**config.mk**
```make
export PLATFORM = ihp-sg13g2
export DESIGN_NAME = command_sequencer
export DESIGN_NICKNAME = d
export VERILOG_FILES = /design/src/rtl/command_sequencer.sv
export SDC_FILE = /design/constraint.sdc
export NUM_CORES = 1
export LEC_CHECK = 0
export BUFFER_PORTS_ARGS = -buffer_cell sg13g2_buf_1
export CAP_MARGIN = 20
export CORE_MARGIN = 22
export CORE_UTILIZATION = 60
export CTS_CLUSTER_SIZE = 4
export DETAILED_ROUTE_END_ITERATION = 16
export PLACE_DENSITY = 0.89
export SETUP_SLACK_MARGIN = 0.02
export SLEW_MARGIN = 0
export SYNTH_ARGS = -nofsm -noshare
export SYNTH_HDL_FRONTEND = slang
export SYNTH_SLANG_ARGS = --single-unit
```
**constraint.sdc**
```tcl
create_clock -name clk -period 2.56 [get_ports clk]
set_clock_uncertainty 0.2 [all_clocks]
set_input_delay 0.128 -clock clk [delete_from_list [all_inputs] [get_ports clk]]
set_output_delay 0.128 -clock clk [all_outputs]
set_load 0.02 [all_outputs]
```
**src/rtl/command_sequencer.sv**
```systemverilog
// command_sequencer: buffers 2-bit commands from an upstream frame register
// in a small FIFO and executes them in order (NOP, PULSE, INC, CLR).
// Optional build macro: CMD_SEQUENCER_EDGE_EN -- accept only on a 0->1
// transition of ready instead of on every cycle ready is high.
module command_sequencer #(
  parameter int DEPTH     = 4,
  parameter int PULSE_LEN = 4,
  parameter int CNT_W     = 8
) (
  input  logic                   clk,
  input  logic                   rst,
  input  logic                   ready,
  input  logic [1:0]             command,
  output logic                   pulse,
  output logic [CNT_W-1:0]       count,
  output logic                   busy,
  output logic [$clog2(DEPTH):0] level,
  output logic                   overflow
);

  localparam int AW = $clog2(DEPTH);
  localparam int LW = AW + 1;

  typedef enum logic {S_IDLE, S_PULSE} state_t;

  state_t           r_state;
  logic [7:0]       r_timer;
  logic             r_pulse;
  logic             r_busy;
  logic [CNT_W-1:0] r_count;
  logic [LW-1:0]    r_level;
  logic             r_overflow;
  logic [AW-1:0]    r_head;
  logic [AW-1:0]    r_tail;
  logic [1:0]       r_mem [DEPTH];

  state_t           w_state_next;
  logic [7:0]       w_timer_next;
  logic             w_pulse_next;
  logic             w_busy_next;
  logic [CNT_W-1:0] w_count_next;
  logic             w_pop;
  logic             w_push;
  logic             w_accept;
  logic             w_full;
  logic             w_empty;
  logic [1:0]       w_head_cmd;

`ifdef CMD_SEQUENCER_EDGE_EN
  logic r_ready_prev;

  // Remember last cycle's ready so only its rising edge is accepted.
  always_ff @(posedge clk or posedge rst) begin
    if (rst) r_ready_prev <= 1'b0;
    else     r_ready_prev <= ready;
  end

  assign w_accept = ready & ~r_ready_prev;
`else
  assign w_accept = ready;
`endif

  assign w_full     = (r_level == LW'(DEPTH));
  assign w_empty    = (r_level == '0);
  assign w_head_cmd = r_mem[r_head];
  // A full FIFO still takes a command when the head leaves on the same edge.
  assign w_push     = w_accept & (~w_full | w_pop);

  // FIFO storage: write-only on push; the head is read directly so a pop
  // can execute on the same edge it is taken.
  always_ff @(posedge clk) begin
    if (w_push) r_mem[r_tail] <= command;
  end

  // FIFO pointers, occupancy and sticky drop flag.
  always_ff @(posedge clk or posedge rst) begin
    if (rst) begin
      r_head     <= '0;
      r_tail     <= '0;
      r_level    <= '0;
      r_overflow <= 1'b0;
    end else begin
      if (w_push) r_tail <= r_tail + AW'(1);
      if (w_pop)  r_head <= r_head + AW'(1);
      case ({w_push, w_pop})
        2'b10:   r_level <= r_level + LW'(1);
        2'b01:   r_level <= r_level - LW'(1);
        default: r_level <= r_level;
      endcase
      if (w_accept && !w_push) r_overflow <= 1'b1;
    end
  end

  // Executor state register and registered outputs.
  always_ff @(posedge clk or posedge rst) begin
    if (rst) begin
      r_state <= S_IDLE;
      r_timer <= '0;
      r_pulse <= 1'b0;
      r_busy  <= 1'b0;
      r_count <= '0;
    end else begin
      r_state <= w_state_next;
      r_timer <= w_timer_next;
      r_pulse <= w_pulse_next;
      r_busy  <= w_busy_next;
      r_count <= w_count_next;
    end
  end

  // Executor next state: pop and run the head in IDLE, count down in PULSE.
  always_comb begin
    w_state_next = r_state;
    w_timer_next = r_timer;
    w_pulse_next = r_pulse;
    w_busy_next  = r_busy;
    w_count_next = r_count;
    w_pop        = 1'b0;
    case (r_state)
      S_IDLE: begin
        if (!w_empty) begin
          w_pop = 1'b1;
          case (w_head_cmd)
            2'b01: begin
              w_state_next = S_PULSE;
              w_timer_next = 8'(PULSE_LEN - 1);
              w_pulse_next = 1'b1;
              w_busy_next  = 1'b1;
            end
            2'b10:   w_count_next = r_count + CNT_W'(1);
            2'b11:   w_count_next = '0;
            default: w_count_next = r_count;
          endcase
        end
      end
      S_PULSE: begin
        if (r_timer == 8'd0) begin
          w_state_next = S_IDLE;
          w_pulse_next = 1'b0;
          w_busy_next  = 1'b0;
        end else begin
          w_timer_next = r_timer - 8'd1;
        end
      end
      default: w_state_next = S_IDLE;
    endcase
  end

  assign pulse    = r_pulse;
  assign busy     = r_busy;
  assign count    = r_count;
  assign level    = r_level;
  assign overflow = r_overflow;

endmodule

```
# After elaboration in Yosys (flattened, before gate mapping)
# Memory sizes are Yosys's and may differ from the RTL's.
# Cells that the tools add are included.
[word_totals] register_bits=26 latchBits=0 ram_bits=8 rom_bits=0 out_inout_bits=14 word_cells=57 memories=1
[op_classes] addsub=6 n_mul=0 n_div=0 magnitude_cmp=0 n_eq_ne=10 n_shift=0 mux=18 bitwise_logic=5 n_reduce_logical=9
[mem_list] memory="r_mem" words=4 width=2 rd=1 rd_ports_with_merged_regs=0 wr=1 line_no="35" rtl="logic [1:0] r_mem [DEPTH];"
[op_table] cell="$pmux W8 S2" n=2
[op_table] cell="$mux W8" n=3
[op_table] cell="$mux W1" n=10
[op_table] cell="$reduce_and A3 Y1" n=3
[op_table] cell="$add A8 B1 Y8 const B" n=1
[op_table] cell="$logic_not A8 Y1" n=1
[op_table] cell="$sub A8 B1 Y8 const B" n=1
[op_table] cell="$eq A2 B2 Y1 const B" n=3
[op_table] cell="$pmux W3 S2" n=1
[op_table] cell="$add A2 B1 Y2 const B" n=2
[op_table] cell="$eq A2 B1 Y1 const B" n=2
[op_table] cell="$ne A2 B1 Y1 const B" n=2
[op_table] cell="$ne A2 B2 Y1 const B" n=2
[op_table] cell="$pmux W1 S2" n=2
[op_table] cell="$reduce_bool A2 Y1" n=2
[op_table] cell="$add A3 B1 Y3 const B" n=1
[op_table] cell="$eq A3 B3 Y1 const B" n=1
[op_table] cell="$logic_not A3 Y1" n=1
[op_table] cell="$not A1 Y1" n=3
[op_table] cell="$sub A3 B1 Y3 const B" n=1
[op_table] cell="$and A1 B1 Y1" n=1
[op_table] cell="$logic_and A1 B1 Y1" n=1
[op_table] cell="$logic_not A1 Y1" n=1
[op_table] cell="$or A1 B1 Y1" n=1

# Depth between registers and ports, before layout
# Gate-level depths: netlist (run 1).
[depth] depth_word=7 depth_mapped=6 depth_no_buf=5

# Worst setup path after synthesis (run 1)
# Ideal clock, no wire load.
[synth_timing] path_type="reg-to-reg" from="register r_level[0] (netlist: level[0])" to="register r_count[2] (netlist: count[2])" setup_time_ps=128 arrival_time_ps=916 slack_ps=1316 path_stages_with_launch=7 path_buffers=1 path_cell_list="dfrbpq_1 > nor2_2 > a21oi_2 > nand2_2 > or2_1 > buf_4 > o21ai_1"
[synth_between] elab_chain_cells=3
[synth_rtl] element="from (decl)" line_no="31" rtl="logic [LW-1:0] r_level;"
[synth_rtl] element="from (signal assigned)" line_no="86" rtl="2'b10: r_level <= r_level + LW'(1);"
[synth_rtl] element="from (signal assigned)" line_no="87" rtl="2'b01: r_level <= r_level - LW'(1);"
[synth_rtl] element="from (signal assigned)" line_no="88" rtl="default: r_level <= r_level;"
[synth_rtl] element="$logic_not A3 Y1" line_no="64" rtl="assign w_empty = (r_level == '0);"
[synth_rtl] element="$not A1 Y1 (no line)"
[synth_rtl] element="$reduce_and A3 Y1 (no line)"
[synth_rtl] element="to (signal assigned)" line_no="107" rtl="r_count <= w_count_next;"
[synth_rtl] element="to (decl)" line_no="30" rtl="logic [CNT_W-1:0] r_count;"
# No other way between the ends.
# A chain may end at the register's enable or synchronous reset.

# Final worst setup path (run 1)
[layout_timing] from="register r_level[0] (netlist: level[0])" to="register r_count[5] (netlist: count[5])"
# The elaborated chain is that of the path after synthesis.

==> results of run 1 <==
==> synthesized netlist by cell type (all sizes together) <==
cell	count	share of area
xor2	1	0.0048
and4	2	0.0096
dfrbpq	34	0.55
nor2	6	0.016
nand2b	8	0.024
mux4	2	0.025
mux2	10	0.060
buf	5	0.017
nand3b	4	0.017
nand2	13	0.032
o21ai	29	0.087
tiehi	1	0.0024
inv	6	0.011
and2	1	0.0030
and3	2	0.0084
or3	3	0.013
nand3	6	0.018
a22oi	1	0.0036
xnor2	4	0.019
nor2b	3	0.0090
nand4	2	0.0072
nor3	6	0.018
a21oi	9	0.029
or2	5	0.015
==> critical path: stages, from the launching register on <==
cell	delay [ps]
dfrbpq_1	270
nor2_2	100
a21oi_2	160
nand2_2	120
buf_1	130
or2_1	200
o21ai_1	120
==> power groups by stage <==
stage	clock network, W	registers, W	logic [W]
3_5_place_dp	0	0.00109	0.000516
5_1_grt	0.000290	0.00109	0.000575
3_3_place_gp	0	0.00107	0.000492
2_1_floorplan	0	0.00109	0.000382
4_1_cts	0.000268	0.00108	0.000524
6_report	0.000263	0.00108	0.000522
==> cell families after synthesis <==
logic type,after synthesis
and+or+nand+nor,61
AOI/OAI and AO/OA,39
DFF,34
other,1
muxes,12
buffers and inverters,11
xor gates and xnor gates,5
==> per-stage QoR <==
stage          setup WS, ps  total power (W)
6_report               1140          0.00186
5_1_grt                1080          0.00196
4_1_cts                1130          0.00187
3_5_place_dp           1180          0.00160
3_3_place_gp           1240          0.00156
2_1_floorplan          1320          0.00147
==> per-layer routing <==
layer / vias up / wire length, um / global-route usage / part of all wire
Metal1: 683 / - / - / -
Metal2: 604 / 2720 / 0.164 / 0.55
Metal3: 38 / 2010 / 0.0792 / 0.41
Metal4: 3 / 179 / 0 / 0.036
Metal5: - / 25 / 0 / 0.0051
==> cell type report <==
cell class,count,area [um^2],share of cell area
flip-flops and latches,34,1670,0.488
clock inverters,6,32.7,0.00957
repair buffers,29,229,0.0670
clock buffers,9,131,0.0383
multi-input cells,117,1260,0.371
inverters,6,32.7,0.00957
tie cells,8,58.1,0.0170
==> worst min-delay path by stage <==
stage,from,to,slack [ps]
5_1_grt,ready,r_tail[1]$_DFFE_PP0P_,10
4_1_cts,ready,r_tail[1]$_DFFE_PP0P_,10
3_5_place_dp,overflow$_DFFE_PP0P_,overflow$_DFFE_PP0P_,80
6_report,ready,r_tail[1]$_DFFE_PP0P_,20
2_1_floorplan,command[0],r_mem[1][0]$_DFFE_PP_,60
3_3_place_gp,overflow$_DFFE_PP0P_,overflow$_DFFE_PP0P_,70
==> flip-flops by register name, summed over array words and instances (netlist names), 2 cells and up <==
signal   count
r_tail       2
count        8
r_head       2
level        3
r_timer      8
r_mem        8
==> repair_timing <==
action,CTS,global route
hold endpoints to repair,8,0
hold buffers,2,0
resized for setup,0,0
==> results.yml, run 1 <==
status:
  status: "complete, no violations"
route:
  wl_per_cell_um: 23.6
  vias: 1328
  detail-route-antenna-nets: 0
  drt_iter0_markers: 88
  drtPass1Iterations: 4
  routed_via_density: 6.35
  wirelength_um: 4940
  drc: 0
pwr:
  power_density_nw_per_um2: 546
  p_clk_frac: 0.141
  vdd_drop_max_v: 0.00362
  power.switching_w: 0.000526
  combPwrFrac: 0.280
  p_int_w: 0.00134
  seq_power_share: 0.579
  power.leakage_nw: 106
  switching_share: 0.282
final_layout:
  layout_common_cells: "dfrbpq_1 (34), o21ai_1 (29), buf_1 (27), inv_1 (12), nand2_1 (12)"
  drive_above_1_share: 0.0574
  final_util: 0.711
  fin_nets: 210
  final_cell_count_no_fill: 209
  antenna_cells: 0
  syn_to_final_growth_pct: 12.9
  fin_area_um2: 3410
  n_fill_cell: 221
  final_common_cell: "dfrbpq_1"
yosys:
  synth-compound-area-share: 0.119
  syn_area_per_cell_um2: 18.5
  synth-seq-area-share: 0.551
  ys_types: 29
  synth_warnings: 1
  synth-seq-cells: 34
  synth_mux_area_frac: 0.0852
  synthXorXnorAreaFrac: 0.0240
  syn_inst: 163
  syn_area_um2: 3020
  synth-simple-area-share: 0.190
  synth_comb_area_leader: "simple AND/OR/NAND/NOR gates"
global_route:
  grt.overflow.total: 0
  grt_pass1_vias: 1316
  antenna_found_initial: 0
  track_usage: 0.0579
  grt_first_pass_wirelength_um: 8040
  grt_max_degree: 9
sta:
  drv_fanout: 0
  whs_ps: 20.7
  rsz0062_at_grt: "false"
  relSlewSlack: 0.909
  timing.final.crit_share: 0.556
  clock.fmax_mhz: 702
  fin_crit_ps: 1420
  tns_ps: 0
  finalMaxSlewViolations: 0
  hold_viol: 0
  worstMarginPinSlew_ps: 227
  setup_viol: 0
setup_path:
  path_class: "reg -> reg"
  ff2ff_path_depth: 6
  r2r_end: "count[5]$_DFFE_PP0P_"
  crit_end: "count[5]$_DFFE_PP0P_"
  timing.rr.start: "level[0]$_DFFE_PP0P_"
  required_ps: 2450
  rrSetupSlack_ps: 1140
  crit_start: "level[0]$_DFFE_PP0P_"
  crit_fanout: 8
  start_kind: "flip-flop"
  cp-end-kind: "flip-flop"
  cp.arrival_ps: 1310
placed_design:
  dpl-instance-area_um2: 3220
  place_hpwl_um: 3640
  dp_cells: 192
  gp_congestion: 0.484
  portBuffers: 18
clock_network:
  clkSinkCount: 34
  cts_max_path_buffers: 2
  clk_pin_slew_ps: 40
  htreeDepth: 3
  cts_buffers: 9
  cts_setup_buffers: 0
  cts_tree: "done"
  cts_root_buffer: "buf_4"
  clk_latency_ps: 220
worst_hold_path:
  whs_path_depth: 3
  worstHoldPathType: "in -> reg"
die:
  die_height_um: 115
  core_area_um2: 4800
  ios: 19
  dieArea_um2: 13200
  rows: 18
  initial_core_util: 0.630
  taps: 0
  die_w_um: 115
flow_run:
  max_cap_viol_count: 0
Note: power is estimated with default switching activity, not from simulation.
==> run 2, diff against run 1 <==
--- a/config.mk
+++ b/config.mk
@@ -8,10 +8,10 @@
 export BUFFER_PORTS_ARGS = -buffer_cell sg13g2_buf_1
 export CAP_MARGIN = 20
 export CORE_MARGIN = 22
-export CORE_UTILIZATION = 60
+export CORE_UTILIZATION = 52
 export CTS_CLUSTER_SIZE = 4
 export DETAILED_ROUTE_END_ITERATION = 16
-export PLACE_DENSITY = 0.89
+export PLACE_DENSITY = 0.82
 export SETUP_SLACK_MARGIN = 0.02
 export SLEW_MARGIN = 0
 export SYNTH_ARGS = -nofsm -noshare
==> constraint.sdc (replaced) <==
create_clock -name clk -period 1.1 [get_ports clk]
set_clock_uncertainty 0.2 [all_clocks]
set_input_delay 0.055 -clock clk [delete_from_list [all_inputs] [get_ports clk]]
set_output_delay 0.055 -clock clk [all_outputs]
set_load 0.02 [all_outputs]
==> results.yml, run 2 (same netlist as run 1, synthesis figures left out) <==
status:
  status: "complete, but fails checks"
  violations: "negative setup slack"
sta:
  timing.final.crit_share: 1.06
  hold_viol: 0
  relSlewSlack: 0.918
  clock.fmax_mhz: 857
  fin_crit_ps: 1170
  finalWorstSetupSlack_ps: -67.0
  rsz0062_at_grt: "true"
  finalMaxSlewViolations: 0
  drv_fanout: 0
  setup_viol: 16
  worstMarginPinSlew_ps: 207
clock_network:
  htreeDepth: 3
  cts_root_buffer: "buf_4"
  clkSinkCount: 34
  cts_tree: "done"
  cts_buffers: 9
  clk_latency_ps: 220
  clk_pin_slew_ps: 40
  cts_max_path_buffers: 2
route:
  drc: 0
  vias: 1438
  wl_per_cell_um: 22.2
  wirelength_um: 5540
  detail-route-antenna-nets: 0
  routed_via_density: 5.78
  drtPass1Iterations: 4
  drt_iter0_markers: 89
global_route:
  track_usage: 0.0524
  antenna_found_initial: 0
  grt_max_degree: 9
  grt_first_pass_wirelength_um: 8420
  grt_pass1_vias: 1399
  grt.overflow.total: 0
placed_design:
  portBuffers: 18
  pre_cts_slack_ps: -43.7
  gp_congestion: 0.510
  place_hpwl_um: 3910
  dpl-instance-area_um2: 3470
pwr:
  power_density_nw_per_um2: 1220
  fin_total_pwr_w: 0.00471
  power.leakage_nw: 126
  vdd_drop_max_v: 0.0138
setup_path:
  path_class: "reg -> reg"
  critPathTopFamily: "multiplexers"
  rrSetupSlack_ps: -70
  slowest_delay_ps: 250
  start_kind: "flip-flop"
  required_ps: 1000
  crit_fanout: 8
  cp_num_buf_inv: 2
  cp-end-kind: "flip-flop"
  cp.arrival_ps: 1060
  worst_path_max_delay_cell: "mux4_1"
  path_cells: "mux4_1 > nand3b_1 > buf_4 > buf_1 > a22oi_1"
final_layout:
  drive_above_1_share: 0.177
  final_common_cell: "buf_1"
  area.sequential_um2: 1680
  fin_area_um2: 3870
  multiInputGateArea_um2: 1320
  n_fill_cell: 236
  syn_to_final_growth_pct: 27.9
  fin_nets: 249
  antenna_cells: 0
  layout_common_cells: "buf_1 (53), o21ai_1 (29), dfrbpq_1 (25), buf_4 (13), inv_1 (12)"
die:
  initial_core_util: 0.555
  rows: 19
  dieArea_um2: 14500
  ios: 19
  die_w_um: 120
  core_area_um2: 5450
  taps: 0
  die_height_um: 120
flow_run:
  max_cap_viol_count: 0
worst_hold_path:
  worstHoldPathType: "in -> reg"
## run 2: per-stage QoR
stage | setup TNS [ps] | std cells | hold slack (ps) | util
floorplan | -731 | 170 | -25.9 | -
global placement | -12.2 | 220 | 73.7 | 0.637
detailed placement | -267 | 220 | 78.2 | 0.637
CTS | -349 | 246 | 9.31 | 0.693
global route | -1460 | 249 | 45.3 | 0.710
finish | -395 | 249 | 24.8 | 0.710
## run 2: power breakdown
part	switching (W)	internal (W)	total, W
sequential	0.000187	0.00227	0.00246
combinational	0.000854	0.000771	0.00163
clock	0.000305	0.000326	0.000631
## run 2: area by class of cell
| class | instances | share of cell area |
|---|---|---|
| clock buffers | 10 | 0.0357 |
| clock inverters | 6 | 0.00845 |
| inverters | 6 | 0.00845 |
| multi-input cells | 117 | 0.342 |
| flip-flops and latches | 34 | 0.435 |
| tie cells | 8 | 0.0150 |
| repair buffers | 68 | 0.155 |
## run 2: worst paths after layout
check                                            from                      to  cells past startpoint
min in group asynchronous                         rst  r_timer[2]$_DFFE_PP0P_                      3
worst max register to register  r_head[0]$_DFFE_PP0P_  r_timer[0]$_DFFE_PP0P_                      5
max in group asynchronous                         rst        busy$_DFFE_PP0P_                      4
worst min register to register   overflow$_DFFE_PP0P_    overflow$_DFFE_PP0P_                      1
worst max-delay path            r_head[0]$_DFFE_PP0P_  r_timer[0]$_DFFE_PP0P_                      5
worst min-delay path                            ready    level[1]$_DFFE_PP0P_                      4
## run 2: routing by layer
metal | GRT usage | vias up | wire [um]
Metal1 | - | 759 | -
Metal2 | 0.146 | 648 | 3230
Metal3 | 0.0730 | 31 | 2140
Metal4 | 0.000668 | 0 | 157
Metal5 | 0 | - | 0
## run 2: worst register-to-register path: stages (launching register included)
cell,delay (ps)
dfrbpq_2,220
mux4_1,250
nand3b_1,130
buf_4,120
buf_1,70
a22oi_1,60
## run 2: timing repair
action	in CTS	in global routing
hold buffers	6	0
cloned	0	0
endpoints found under the setup margin	21	29
endpoints found under the hold margin	15	0
pin swaps	9	6
setup buffers	4	5
gates resized for setup	2	15
